### config.mk
export PLATFORM = asap7
export DESIGN_NAME = fetch_stage
export DESIGN_NICKNAME = d
export VERILOG_FILES = /design/src/rtl/fetch_pkg.sv /design/src/rtl/fetch_skid_buffer.sv /design/src/rtl/fetch_stage.sv
export SDC_FILE = /design/constraint.sdc
export NUM_CORES = 1
export LEC_CHECK = 0
export BUFFER_PORTS_ARGS = -buffer_cell BUFx4_ASAP7_75t_R
export CORE_MARGIN = 1.2
export CORE_UTILIZATION = 41
export CORNER = WC
export DETAILED_ROUTE_END_ITERATION = 10
export GPL_TIMING_DRIVEN = 0
export PLACE_DENSITY = 0.65
export RECOVER_POWER = 50
export SYNTH_ARGS = -nofsm -noshare
export SYNTH_HDL_FRONTEND = slang
export SYNTH_SLANG_ARGS = --single-unit
### constraint.sdc
# times in ps, capacitances in fF
create_clock -name clk -period 450 [get_ports clk]
set_input_delay 45 -clock clk [delete_from_list [all_inputs] [get_ports clk]]
set_output_delay 45 -clock clk [all_outputs]
set_load 2 [all_outputs]
### src/rtl/fetch_pkg.sv
// Shared types for the instruction-fetch stage: FSM state, IF/ID record, bubble encoding.
package fetch_pkg;

    localparam int unsigned FETCH_PC_W    = 16;
    localparam int unsigned FETCH_INSTR_W = 16;
    localparam logic [FETCH_INSTR_W-1:0] NOP_INSTR = 16'h0000;

    typedef enum logic {
        FETCH = 1'b0,
        HALT  = 1'b1
    } fetch_state_t;

    typedef struct packed {
        logic [FETCH_INSTR_W-1:0] instr;
        logic [FETCH_PC_W-1:0]    pc;
        logic [FETCH_PC_W-1:0]    next_pc;
        logic                     valid;
    } ifid_t;

endpackage

### src/rtl/fetch_skid_buffer.sv
// One-entry holding register for an IF/ID record captured while decode is stalled.
module fetch_skid_buffer
    import fetch_pkg::*;
#(
    parameter type entry_t = ifid_t
) (
    input  logic   clk,
    input  logic   rst,
    input  logic   load_i,
    input  entry_t data_i,
    input  logic   pop_i,
    input  logic   clear_i,
    output logic   full_o,
    output entry_t data_o
);

    entry_t data_q;
    logic   full_q;

    // clear beats load: a redirect or halt must never leave stale data behind
    always_ff @(posedge clk or negedge rst) begin
        if (!rst) begin
            data_q <= '0;
            full_q <= 1'b0;
        end else if (clear_i) begin
            full_q <= 1'b0;
        end else if (load_i) begin
            data_q <= data_i;
            full_q <= 1'b1;
        end else if (pop_i) begin
            full_q <= 1'b0;
        end
    end

    assign full_o = full_q;
    assign data_o = data_q;

endmodule

### src/rtl/fetch_stage.sv
// Instruction fetch + IF/ID register with skid buffer, redirect squash and halt.
// Optional `FETCH_PERF_CNT_EN adds saturating fetch/stall counters.
//   state | meaning
//   FETCH | PC owned here, requests issued whenever the skid buffer is empty
//   HALT  | end of program; no requests, bubbles only, left only by reset
module fetch_stage #(
    parameter int unsigned             PC_BITS    = 16,
    parameter int unsigned             INSTR_SIZE = 16,
    parameter int unsigned             JUMP_BITS  = 10,
    parameter logic [PC_BITS-1:0]      RESET_PC   = '0,
    parameter logic [INSTR_SIZE-1:0]   NOP_INSTR  = INSTR_SIZE'(fetch_pkg::NOP_INSTR)
) (
    input  logic                  clk,
    input  logic                  rst,
    output logic                  imem_req_o,
    output logic [PC_BITS-1:0]    imem_addr_o,
    input  logic                  imem_valid_i,
    input  logic [INSTR_SIZE-1:0] imem_rdata_i,
    input  logic                  stall_i,
    input  logic                  redirect_i,
    input  logic [JUMP_BITS-1:0]  redirect_addr_i,
    input  logic                  halt_i,
    output logic [INSTR_SIZE-1:0] instruction_o,
    output logic [PC_BITS-1:0]    pc_o,
    output logic [PC_BITS-1:0]    next_pc_o,
    output logic                  valid_o,
    output logic                  halted_o
`ifdef FETCH_PERF_CNT_EN
    ,
    output logic [31:0]           fetch_count_o,
    output logic [31:0]           stall_count_o
`endif
);
    import fetch_pkg::*;

    typedef struct packed {
        logic [INSTR_SIZE-1:0] instr;
        logic [PC_BITS-1:0]    pc;
        logic [PC_BITS-1:0]    next_pc;
        logic                  valid;
    } ifid_w_t;

    fetch_state_t       state_q;
    logic [PC_BITS-1:0] pc_q;
    logic [PC_BITS-1:0] tgt_q;
    logic               drop_q;
    ifid_w_t            ifid_q;

    logic               skid_full;
    ifid_w_t            skid_data;
    logic               skid_load;
    logic               skid_pop;
    logic               skid_clear;

    logic [PC_BITS-1:0] pc_inc;
    logic [PC_BITS-1:0] redir_pc;
    logic               accept;
    logic               take;
    logic               normal;
    ifid_w_t            fetched;
    ifid_w_t            bubble;

    assign pc_inc   = pc_q + 1'b1;
    assign redir_pc = PC_BITS'(redirect_addr_i);

    assign imem_req_o  = rst && (state_q == FETCH) && !skid_full;
    assign imem_addr_o = pc_q;

    // an ack while drop_q is set belongs to a squashed request
    assign accept = imem_req_o && imem_valid_i;
    assign take   = accept && !drop_q;
    assign normal = (state_q == FETCH) && !halt_i && !redirect_i;

    assign fetched = '{instr: imem_rdata_i, pc: pc_q, next_pc: pc_inc, valid: 1'b1};
    assign bubble  = '{instr: NOP_INSTR, pc: '0, next_pc: '0, valid: 1'b0};

    assign skid_load  = normal && stall_i && take;
    assign skid_pop   = normal && !stall_i && skid_full;
    assign skid_clear = (state_q == FETCH) && (halt_i || redirect_i);

    fetch_skid_buffer #(
        .entry_t (ifid_w_t)
    ) u_skid (
        .clk     (clk),
        .rst     (rst),
        .load_i  (skid_load),
        .data_i  (fetched),
        .pop_i   (skid_pop),
        .clear_i (skid_clear),
        .full_o  (skid_full),
        .data_o  (skid_data)
    );

    always_ff @(posedge clk or negedge rst) begin
        if (!rst) begin
            state_q <= FETCH;
            pc_q    <= RESET_PC;
            tgt_q   <= '0;
            drop_q  <= 1'b0;
            ifid_q  <= bubble;
        end else begin
            case (state_q)
                FETCH: begin
                    if (halt_i) begin
                        state_q <= HALT;
                        drop_q  <= 1'b0;
                        ifid_q  <= bubble;
                    end else if (redirect_i) begin
                        ifid_q <= bubble;
                        // keep the address stable until the in-flight request is acked
                        if (imem_req_o && !imem_valid_i) begin
                            drop_q <= 1'b1;
                            tgt_q  <= redir_pc;
                        end else begin
                            drop_q <= 1'b0;
                            pc_q   <= redir_pc;
                        end
                    end else begin
                        if (accept && drop_q) begin
                            drop_q <= 1'b0;
                            pc_q   <= tgt_q;
                        end else if (take) begin
                            pc_q <= pc_inc;
                        end
                        if (!stall_i) begin
                            if (skid_full)
                                ifid_q <= skid_data;
                            else if (take)
                                ifid_q <= fetched;
                            else
                                ifid_q <= bubble;
                        end
                    end
                end
                HALT: begin
                    ifid_q <= bubble;
                end
            endcase
        end
    end

    assign instruction_o = ifid_q.instr;
    assign pc_o          = ifid_q.pc;
    assign next_pc_o     = ifid_q.next_pc;
    assign valid_o       = ifid_q.valid;
    assign halted_o      = (state_q == HALT);

`ifdef FETCH_PERF_CNT_EN
    logic [31:0] fetch_cnt_q;
    logic [31:0] stall_cnt_q;
    logic        ifid_wr_valid;

    assign ifid_wr_valid = normal && !stall_i && (skid_full || take);

    always_ff @(posedge clk or negedge rst) begin
        if (!rst) begin
            fetch_cnt_q <= '0;
            stall_cnt_q <= '0;
        end else begin
            if (ifid_wr_valid && (fetch_cnt_q != 32'hFFFF_FFFF))
                fetch_cnt_q <= fetch_cnt_q + 32'd1;
            if (stall_i && (state_q == FETCH) && (stall_cnt_q != 32'hFFFF_FFFF))
                stall_cnt_q <= stall_cnt_q + 32'd1;
        end
    end

    assign fetch_count_o = fetch_cnt_q;
    assign stall_count_o = stall_cnt_q;
`endif

endmodule

### asap7_excerpts/config.mk
# Some lines of asap7/config.mk
# The design's config.mk overrides what is set with ?=.
export DONT_USE_CELLS          = *x1p*_ASAP7* *xp*_ASAP7*
export DONT_USE_CELLS          += SDF* ICG*
export MIN_ROUTING_LAYER       ?= M2
export MIN_CLK_ROUTING_LAYER   ?= M4
export MAX_ROUTING_LAYER       ?= M7
### asap7_excerpts/tech.lef
# Some lines of asap7/lef/asap7_tech_1x_201209.lef
LAYER M1
  TYPE ROUTING ;
  DIRECTION VERTICAL ;
  PITCH 0.036 ;
  WIDTH 0.018 ;
END M1
LAYER M2
  TYPE ROUTING ;
  DIRECTION HORIZONTAL ;
  WIDTH 0.018 ;
  PITCH 0.045 0.036 ;
END M2
LAYER M3
  TYPE ROUTING ;
  DIRECTION VERTICAL ;
  PITCH 0.036 ;
  WIDTH 0.018 ;
END M3
LAYER M4
  TYPE ROUTING ;
  DIRECTION HORIZONTAL ;
  PITCH 0.048 ;
  WIDTH 0.024 ;
END M4
LAYER M5
  TYPE ROUTING ;
  DIRECTION VERTICAL ;
  PITCH 0.048 ;
  WIDTH 0.024 ;
END M5
LAYER M6
  TYPE ROUTING ;
  DIRECTION HORIZONTAL ;
  PITCH 0.064 ;
  WIDTH 0.032 ;
END M6
LAYER M7
  TYPE ROUTING ;
  DIRECTION VERTICAL ;
  PITCH 0.064 ;
  WIDTH 0.032 ;
  TYPE ROUTING ;
  DIRECTION VERTICAL ;
END M7
# Some lines of asap7/lef/asap7sc7p5t_28_R_1x_220121a.lef
SITE asap7sc7p5t
  CLASS CORE ;
  SIZE 0.054 BY 0.270 ;
END asap7sc7p5t
### asap7_excerpts/setRC.tcl
# Some lines of asap7/setRC.tcl
# Resistance in kohm and capacitance in fF, per um of wire. Final timing uses extracted values instead.
set_layer_rc -layer M2 -resistance 4.62311E-02 -capacitance 1.84542E-01
set_layer_rc -layer M3 -resistance 3.63251E-02 -capacitance 1.53955E-01
set_layer_rc -layer M4 -resistance 2.03083E-02 -capacitance 1.89434E-01
set_layer_rc -layer M5 -resistance 1.93005E-02 -capacitance 1.71593E-01
set_layer_rc -layer M6 -resistance 1.18619E-02 -capacitance 1.76146E-01
set_layer_rc -layer M7 -resistance 1.25311E-02 -capacitance 1.47030E-01
set_wire_rc -signal -resistance 3.23151E-02 -capacitance 1.73323E-01
set_wire_rc -clock -resistance 5.13971E-02 -capacitance 1.44549E-01
### asap7_excerpts/cells.lib
/* Parts of the Liberty data used for synthesis and timing (excerpt, values as in the source).
   Cells: for some kinds of gate, the type with the most total area after synthesis. Some cells of
   the worst setup path after layout are included. Some of that path's arcs have their delay table,
   with only the index points near the path's slews and loads. Where several tables fit an arc's
   edges, the slowest sets its delay; tables that set no delay on this path are left out. Units and
   nominal conditions, the same in each file, are given once. Other cells, attributes and tables are
   omitted. */
/* asap7/lib/NLDM/asap7sc7p5t_AO_RVT_SS_nldm_211120.lib.gz */
library (asap7sc7p5t_AO_RVT_SS_nldm_211120) {
  delay_model : table_lookup;
  capacitive_load_unit (1,ff);
  leakage_power_unit : "1pW";
  time_unit : "1ps";
  voltage_unit : "1V";
  input_threshold_pct_fall : 50;
  input_threshold_pct_rise : 50;
  nom_temperature : 100;
  nom_voltage : 0.63;
  output_threshold_pct_fall : 50;
  output_threshold_pct_rise : 50;
  slew_lower_threshold_pct_fall : 10;
  slew_lower_threshold_pct_rise : 10;
  slew_upper_threshold_pct_fall : 90;
  slew_upper_threshold_pct_rise : 90;
  operating_conditions (PVT_0P63V_100C) {
    process : 1;
    temperature : 100;
    voltage : 0.63;
  }
  lu_table_template (delay_template_7x7_x1) {
    variable_1 : input_net_transition;
    variable_2 : total_output_net_capacitance;
  }
  cell (AO222x2_ASAP7_75t_R) {
    area : 0.17496;
    pin (Y) {
      direction : output;
      function : "(A1 * A2) + (B1 * B2) + (C1 * C2)";
      max_capacitance : 92.16;
      timing () {
        related_pin : "B1";
        timing_sense : positive_unate;
        timing_type : combinational;
        when : "(A1 * !A2 * B2 * C1 * !C2)";
        cell_fall (delay_template_7x7_x1) {
          index_1 ("20, 40");
          index_2 ("1.44, 2.88");
          values ( \
            "66.5116, 73.3676", \
            "70.7026, 77.565" \
          );
        }
      }
    }
    pin (A1) {
      direction : input;
      capacitance : 0.505873;
    }
    pin (A2) {
      direction : input;
      capacitance : 0.476042;
    }
    pin (B1) {
      direction : input;
      capacitance : 0.502801;
    }
    pin (B2) {
      direction : input;
      capacitance : 0.460242;
    }
    pin (C1) {
      direction : input;
      capacitance : 0.547447;
    }
    pin (C2) {
      direction : input;
      capacitance : 0.504078;
    }
  }
}
/* asap7/lib/NLDM/asap7sc7p5t_INVBUF_RVT_SS_nldm_220122.lib.gz */
library (asap7sc7p5t_INVBUF_RVT_SS_nldm_211120) {
  lu_table_template (delay_template_7x7_x1) {
    variable_1 : input_net_transition;
    variable_2 : total_output_net_capacitance;
  }
  cell (BUFx3_ASAP7_75t_R) {
    area : 0.08748;
    pin (Y) {
      direction : output;
      function : "A";
      max_capacitance : 92.16;
      timing () {
        related_pin : "A";
        timing_sense : positive_unate;
        timing_type : combinational;
        cell_fall (delay_template_7x7_x1) {
          index_1 ("40, 80, 160");
          index_2 ("1.44, 2.88, 5.76");
          values ( \
            "37.0392, 40.4033, 46.0787", \
            "47.6339, 51.3206, 57.2445", \
            "61.529, 65.5229, 72.0153" \
          );
        }
      }
    }
    pin (A) {
      direction : input;
      capacitance : 0.587707;
    }
  }
  cell (INVx1_ASAP7_75t_R) {
    area : 0.04374;
    leakage_power () {
      value : 707.158;
    }
    pin (Y) {
      direction : output;
      function : "!A";
      max_capacitance : 46.08;
    }
    pin (A) {
      direction : input;
      capacitance : 0.578766;
    }
  }
}
/* asap7/lib/NLDM/asap7sc7p5t_OA_RVT_SS_nldm_211120.lib.gz */
library (asap7sc7p5t_OA_RVT_SS_nldm_211120) {
  cell (OAI22x1_ASAP7_75t_R) {
    area : 0.1458;
    leakage_power () {
      value : 2409.13;
    }
    pin (Y) {
      direction : output;
      function : "(!A1 * !A2) + (!B1 * !B2)";
      max_capacitance : 46.08;
    }
    pin (A1) {
      direction : input;
      capacitance : 0.986373;
    }
    pin (A2) {
      direction : input;
      capacitance : 1.12479;
    }
    pin (B1) {
      direction : input;
      capacitance : 0.900174;
    }
    pin (B2) {
      direction : input;
      capacitance : 1.03847;
    }
  }
}
/* asap7/lib/NLDM/asap7sc7p5t_SEQ_RVT_SS_nldm_220123.lib */
library (asap7sc7p5t_SEQ_RVT_SS_nldm_220123) {
  lu_table_template (delay_template_7x7) {
    variable_1 : input_net_transition;
    variable_2 : total_output_net_capacitance;
  }
  cell (DFFASRHQNx1_ASAP7_75t_R) {
    area : 0.37908;
    leakage_power () {
      value : 4004.39;
    }
    pin (QN) {
      direction : output;
      function : "IQN";
      max_capacitance : 46.08;
      timing () {
        related_pin : "CLK";
        timing_sense : non_unate;
        timing_type : rising_edge;
        cell_fall (delay_template_7x7) {
          index_1 ("20, 40");
          index_2 ("1.44, 2.88");
          values ( \
            "95.2297, 109.433", \
            "102.134, 116.347" \
          );
        }
      }
    }
    pin (CLK) {
      direction : input;
      capacitance : 0.433982;
    }
    pin (D) {
      direction : input;
      capacitance : 0.527811;
    }
    pin (RESETN) {
      direction : input;
      capacitance : 0.704025;
    }
    pin (SETN) {
      direction : input;
      capacitance : 1.02641;
    }
    ff (IQN,IQNN) {
      clear : "!SETN";
      clocked_on : "CLK";
      next_state : "!D";
      preset : "!RESETN";
    }
  }
}
/* asap7/lib/NLDM/asap7sc7p5t_SIMPLE_RVT_SS_nldm_211120.lib.gz */
library (asap7sc7p5t_SIMPLE_RVT_SS_nldm_211120) {
  lu_table_template (delay_template_7x7_x1) {
    variable_1 : input_net_transition;
    variable_2 : total_output_net_capacitance;
  }
  cell (OR3x1_ASAP7_75t_R) {
    area : 0.08748;
    pin (Y) {
      direction : output;
      function : "(A) + (B) + (C)";
      max_capacitance : 46.08;
      timing () {
        related_pin : "A";
        timing_sense : positive_unate;
        timing_type : combinational;
        cell_fall (delay_template_7x7_x1) {
          index_1 ("10, 20, 40, 80");
          index_2 ("0.72, 1.44, 2.88, 5.76");
          values ( \
            "41.0128, 46.5391, 55.5728, 71.062", \
            "43.2267, 48.7517, 57.772, 73.2835", \
            "48.7704, 54.2611, 63.2867, 78.7947", \
            "58.1873, 64.1409, 73.3708, 89.0467" \
          );
        }
      }
    }
    pin (A) {
      direction : input;
      capacitance : 0.549179;
    }
    pin (B) {
      direction : input;
      capacitance : 0.510903;
    }
    pin (C) {
      direction : input;
      capacitance : 0.511424;
    }
  }
  cell (OR5x1_ASAP7_75t_R) {
    area : 0.11664;
    pin (Y) {
      direction : output;
      function : "(A) + (B) + (C) + (D) + (E)";
      max_capacitance : 46.08;
      timing () {
        related_pin : "E";
        timing_sense : positive_unate;
        timing_type : combinational;
        cell_fall (delay_template_7x7_x1) {
          index_1 ("20, 40, 80");
          index_2 ("1.44, 2.88");
          values ( \
            "80.7947, 91.9709", \
            "83.8743, 95.0801", \
            "89.0235, 100.183" \
          );
        }
      }
    }
    pin (A) {
      direction : input;
      capacitance : 0.483058;
    }
    pin (B) {
      direction : input;
      capacitance : 0.434739;
    }
    pin (C) {
      direction : input;
      capacitance : 0.433194;
    }
    pin (D) {
      direction : input;
      capacitance : 0.434474;
    }
    pin (E) {
      direction : input;
      capacitance : 0.47167;
    }
  }
  cell (XNOR2x2_ASAP7_75t_R) {
    area : 0.16038;
    pin (Y) {
      direction : output;
      function : "(A * B) + (!A * !B)";
      max_capacitance : 92.16;
      timing () {
        related_pin : "A";
        timing_sense : positive_unate;
        timing_type : combinational;
        when : "B";
        cell_fall (delay_template_7x7_x1) {
          index_1 ("20, 40");
          index_2 ("1.44, 2.88, 5.76");
          values ( \
            "44.5678, 50.1728, 59.2004", \
            "49.4433, 54.9427, 63.961" \
          );
        }
      }
    }
    pin (A) {
      direction : input;
      capacitance : 0.902191;
    }
    pin (B) {
      direction : input;
      capacitance : 0.858791;
    }
  }
}
# Word-level counts from Yosys, hierarchy flattened
# Cells that the tools add are included.
# word_totals
ff_bits,127
out_inout_bits,67
wordCells,65
# classes
addsub,1
eq_ne,2
mux,19
n_bitwise,3
n_reduce_logical,27
# ops
operator,n
2-to-1 mux 49 bit,5
one-hot mux 49 bit (2 select lines),1
2-to-1 mux 16 bit,4
"adder 16 x 1 -> 16 bit, second input constant",1
logical AND 1 bit,13
2-to-1 mux 1 bit,9
nonzero test 3 bit,3
AND reduction 4 bit,2
logical NOT 1 bit,6
"inequality test 4 bit, second input constant",1
AND reduction 2 bit,2
inverter 1 bit,3
"inequality test 2 bit, second input constant",1
logical OR 1 bit,1

# Longest topological paths before layout
# logic_depth
word_depth,11
depth_mapped,7

# Modules after synthesis
# From an unflattened synthesis, not the netlist that was laid out.
# hier_totals
hier_cells,642
area_unflattened_um2,93.604
# modules_own_cells
mod,instances,cells_per_inst,area_each_um2,seq_area_each_um2
fetch_stage,1,424,61.659,29.189
fetch_skid_buffer,1,218,31.945,18.954

# Worst setup path after synthesis
# No wires, ideal clock.
# synth_timing
path_type,reg2reg
from,reg pc_q[2] (netlist: imem_addr_o[2])
to,reg pc_q[14] (netlist: imem_addr_o[14])
setup_time_ps,39.1
arrival_time_ps,455.2
required_ps,410.9
setup_slack_ps,-44.3
path_stages_with_launch,7
path_buffers,1
period_less_slack_ps,494.3
path_cell_list,DFFASRHQNx1 BUFx6f OR5x1 OR3x1 OR4x1 OR5x1 OAI21x1
# synth_between
elab_chain_cells,4
# synth_lines
element,line_no,text
from (decl),fetch_stage.sv:44,logic [PC_BITS-1:0] pc_q;
from (signal assigned),fetch_stage.sv:116,pc_q <= redir_pc;
from (signal assigned),fetch_stage.sv:121,pc_q <= tgt_q;
from (signal assigned),fetch_stage.sv:123,pc_q <= pc_inc;
adder 16 x 1 -> 16 bit,fetch_stage.sv:63,assign pc_inc = pc_q + 1'b1;
2-to-1 mux 16 bit,fetch_stage.sv:122,end else if (take) begin
2-to-1 mux 16 bit,fetch_stage.sv:119,if (accept && drop_q) begin
2-to-1 mux 16 bit,fetch_stage.sv:108,end else if (redirect_i) begin
# No other way between the ends. The select of a mux whose other input is x is not followed.
# A chain may end at the register's enable or synchronous reset.

# Final worst setup path
# layout_timing
from,reg pc_q[4] (netlist: imem_addr_o[4])
to,reg ifid_q (netlist bit next_pc_o[13])
# layout_between
elab_chain_cells,7
# layout_lines
element,line_no,text
adder 16 x 1 -> 16 bit,fetch_stage.sv:63,
2-to-1 mux 49 bit,fetch_stage.sv:128,else if (take)
2-to-1 mux 49 bit,fetch_stage.sv:126,if (skid_full)
2-to-1 mux 49 bit,fetch_stage.sv:125,if (!stall_i) begin
2-to-1 mux 49 bit,fetch_stage.sv:108,
2-to-1 mux 49 bit,fetch_stage.sv:104,if (halt_i) begin
one-hot mux 49 bit (2 select lines),fetch_stage.sv:102,case (state_q)
to (signal assigned),fetch_stage.sv:107,ifid_q <= bubble;
to (signal assigned),fetch_stage.sv:109,ifid_q <= bubble;
to (signal assigned),fetch_stage.sv:127,ifid_q <= skid_data;
to (decl),fetch_stage.sv:47,ifid_w_t ifid_q;
# No other way between the ends. The select of a mux whose other input is x is not followed.

# The excerpt's cells in the synthesized netlist
# synth_cell_usage
lib_cell,n,total_area_um2
DFFASRHQNx1,127,48.143
OAI22x1,43,6.269
INVx1,104,4.549
XNOR2x2,9,1.443
AO222x2,8,1.400
OR3x1,13,1.137
OR5x1,3,0.350
BUFx3,1,0.087
other types (23),288,28.941
all cells,596,92.321

# Cell delays on the worst setup path of the routed design
# Loads are pin plus wire capacitance. Wire resistance can move a delay away from a plain table lookup.
# layout_launch
path_type,reg2reg
launch_clock_arrival_ps,123.4
# layout_path_arcs
lib_cell,arc,edge_in_out,input_wire_delay_ps,input_transition_ps,fanout,load_cap_fF,cell_delay_ps,t_out_ps
DFFASRHQNx1,CLK->QN,rise->fall,0.0,22.1,4,2.82,109.5,232.9
OR5x1,E->Y,fall->fall,0.1,59.6,2,2.14,91.7,324.7
OR3x1,A->Y,fall->fall,0.5,42.6,4,2.86,63.6,388.8
BUFx3,A->Y,fall->fall,0.4,40.9,2,1.32,37.0,426.1
OR3x1,A->Y,fall->fall,0.1,12.7,2,1.43,47.0,473.2
XNOR2x2,A->Y,fall->fall,0.1,27.4,3,2.25,49.4,522.7
AO222x2,B1->Y,fall->fall,0.3,23.2,1,0.84,64.3,587.3
# layout_path_end
arrival_time_ps,587.4
required_ps,560.6
setup_slack_ps,-26.8

==> results.json <==
{
  "status": "finished, violations left",
  "violations": "negative hold slack, max-slew violations, negative setup slack",
  "drv_cap": 0,
  "post-place-ws_ps": -88.97,
  "grt_max_degree": 48,
  "skew_ps": 7.865,
  "row_count": 55,
  "yosysWarningCount": 1,
  "path_depth": 6,
  "syn_avg_cell_area_um2": 0.1549,
  "dp.final_hpwl_mm": 1.577,
  "async_flop_share_pct": 100.0,
  "synthDistinctLibCells": 31,
  "pin_count": 99,
  "syn-instance-count": 596,
  "diodes": 0,
  "cp-end-kind": "flop",
  "p_leak_nw": 1513,
  "synth_flop_cell": "DFFASRHQNx1",
  "clockBufferDepth": 2,
  "cts_buffers": 17,
  "hold_path.class": "in -> async",
  "die_height_um": 17.41,
  "rsz0062_at_grt": "yes",
  "grt_pass1_vias": 6576,
  "grt_pass1_wl_mm": 3.466,
  "crit_path_start": "imem_addr_o[4]",
  "synth_area_um2": 92.32,
  "cts.clk_slew.worst_paths_ps": 22,
  "worstPathArrival_ps": 587,
  "wirelength_m2_um": 823,
  "switchingPower_uw": 129.3,
  "clock_latency_ps": 124,
  "mostFrequentLayoutCells": "DFFASRHQNx1, TIEHIx1, INVx1, BUFx2, BUFx4",
  "initial_core_util_pct": 41.56,
  "gp_congestion": 0.5656,
  "wl_per_cell_um": 2.132,
  "dieArea_um2": 302.9,
  "design_area_um2": 122.1,
  "wl_m4_um": 230,
  "grt_use_total_pct": 9.010,
  "r2r_start": "imem_addr_o[4]",
  "cp_max_fo": 4,
  "cp_common_cell": "OR3x1",
  "reg2regPathDepth": 6,
  "placed_cell_area_um2": 111.9,
  "layout.cells.non_filler": 1034,
  "critical_path_required_ps": 561,
  "ir_drop_v": 0.001628,
  "fp.dieW_um": 17.41,
  "ys_ff_latch": 127,
  "ant_nets": 0,
  "drc": 0,
  "hold_viol": 3,
  "crit_family": "simple AND/OR/NAND/NOR gates",
  "vias": 6998,
  "core_um2": 222.1,
  "clkPwrFrac_pct": 57.3,
  "holdWs_ps": -5.182,
  "power.share.switching_pct": 27.84,
  "area_growth_pct": 32.30,
  "final_util_pct": 54.99,
  "max_stage_delay_ps": 109,
  "crit_buf_inv": 1,
  "worst-setup-path-type": "reg -> reg",
  "cts_tree": "built",
  "critPathSlowestCell": "DFFASRHQNx1",
  "drive_above_1_share_pct": 37.99,
  "fin_crit_sh_pct": 106.0,
  "via_per_inst": 6.768,
  "placedCellCount": 932,
  "h-tree-depth": 4,
  "grt-ovfl-total": 0,
  "tightest_slew_ps": 322.9,
  "clock-sinks": 127,
  "path_cells": "OR5x1 -> OR3x1 -> BUFx3 -> OR3x1 -> XNOR2x2 -> AO222x2",
  "p_int_uw": 333.8,
  "max_freq_ghz": 2.097,
  "min_period_ps": 476.8,
  "firstDrtPassIters": 4,
  "setup_ws_ps": -26.82,
  "worstSetupStartpointType": "flop",
  "yosysSeqAreaShare_pct": 52.15,
  "nets": 944,
  "relSlewSlack_pct": -0.9208,
  "setup_viol_count_final": 17,
  "wl_m3_mm": 1.108,
  "pwr-share-seq_pct": 36.2,
  "slew_viol_final": 44,
  "powerDensity_nw_per_um2": 3804,
  "detailedRoute.firstIterationViolations": 114,
  "cts_root_buffer": "BUFx4",
  "wl_mm": 2.205,
  "comb_power_share_pct": 6.4,
  "port_buffers": 98
}
power by group through the flow:
stage          Clock, mW  Combinational, mW  Sequential, mW
4_1_cts            0.269             0.0308           0.168
5_1_grt            0.278             0.0317           0.168
3_5_place_dp           0             0.0239           0.172
6_report           0.266             0.0299           0.168
2_1_floorplan          0            0.00893           0.172
3_3_place_gp           0             0.0218           0.173
kinds of logic (layout without fill, tap and decap cells):
group / count (synthesis) / count (layout) / share of synthesized area (%)
flip-flops: 127 / 127 / 52.15
XOR/XNOR: 11 / 11 / 1.943
other: 1 / 127 / 0.04738
AO/OA/AOI/OAI: 191 / 191 / 25.82
AND/OR/NAND/NOR: 116 / 116 / 11.39
buffers and inverters: 150 / 352 / 8.654
worst paths after layout:
check	end	slack (ps)
min in group clk	u_skid.data_o[44]	7
max reg2reg	next_pc_o[13]	-27
max	next_pc_o[13]	-27
min reg2reg	u_skid.data_o[0]	81
min	u_skid.data_o[14]	-5
max in group asynchronous	u_skid.data_o[4]	293
timing repair:
item | CTS | global route
hold buffers | 57 | 0
endpoints found under the hold margin | 96 | 0
pin swaps | 16 | 11
gates cloned | 0 | 0
endpoints found under the setup margin | 75 | 67
setup buffers | 13 | 4
synth_stat cells, types with 8 or more instances:
master / count / area [um2]
AO21x1: 36 / 3.149
NAND2x1: 40 / 3.499
OAI22x1: 43 / 6.269
OAI21x1: 8 / 0.9331
OR3x1: 13 / 1.137
AND3x1: 24 / 2.100
INVx1: 104 / 4.549
BUFx2: 44 / 3.208
DFFASRHQNx1: 127 / 48.14
AOI22x1: 20 / 2.916
XNOR2x2: 9 / 1.443
OA22x2: 21 / 3.062
AO222x2: 8 / 1.400
OA21x2: 34 / 3.470
AND2x2: 19 / 1.662
registers in the layout, indices dropped and copies added, names as in the netlist:
register,count
imem_addr_o,16
instruction_o,16
next_pc_o,16
u_skid.data_o,49
valid_o,1
halted_o,1
pc_o,16
u_skid.full_o,1
tgt_q,10
drop_q,1
through the flow:
stage / total power [mW] / setup TNS [ps]
6_report: 0.4646 / -193.0
4_1_cts: 0.4679 / -194.2
3_5_place_dp: 0.1961 / -5466
2_1_floorplan: 0.1812 / -100.8
3_3_place_gp: 0.1943 / -22338
5_1_grt: 0.4784 / -362.9
layer usage:
metal / GRT usage (%) / vias to the layer above / part of all wire [%]
M7: 0 / - / 0
M6: 0 / 0 / 0
M5: 1.790 / 0 / 2.0
M4: 2.887 / 62 / 10
M3: 18.09 / 447 / 50
M2: 21.31 / 3966 / 37
M1: - / 2523 / -
layout make-up:
cell class	instances	area, um2
Tie cell	127	5.555
Clock inverter	11	0.9769
Timing Repair Buffer	174	15.94
Buffer	43	3.499
Multi-Input combinational cell	318	36.29
Fill cell	1150	99.99
Tap cell	110	3.208
Clock buffer	20	3.980
Sequential cell	127	48.14
Inverter	104	4.549
worst reg2reg max path: stages (launching register included):
cell and delay, ps:
DFFASRHQNx1 109, OR5x1 92, OR3x1 64, BUFx3 37
OR3x1 47, XNOR2x2 49, AO222x2 65
(Power assumes the default switching activity.)
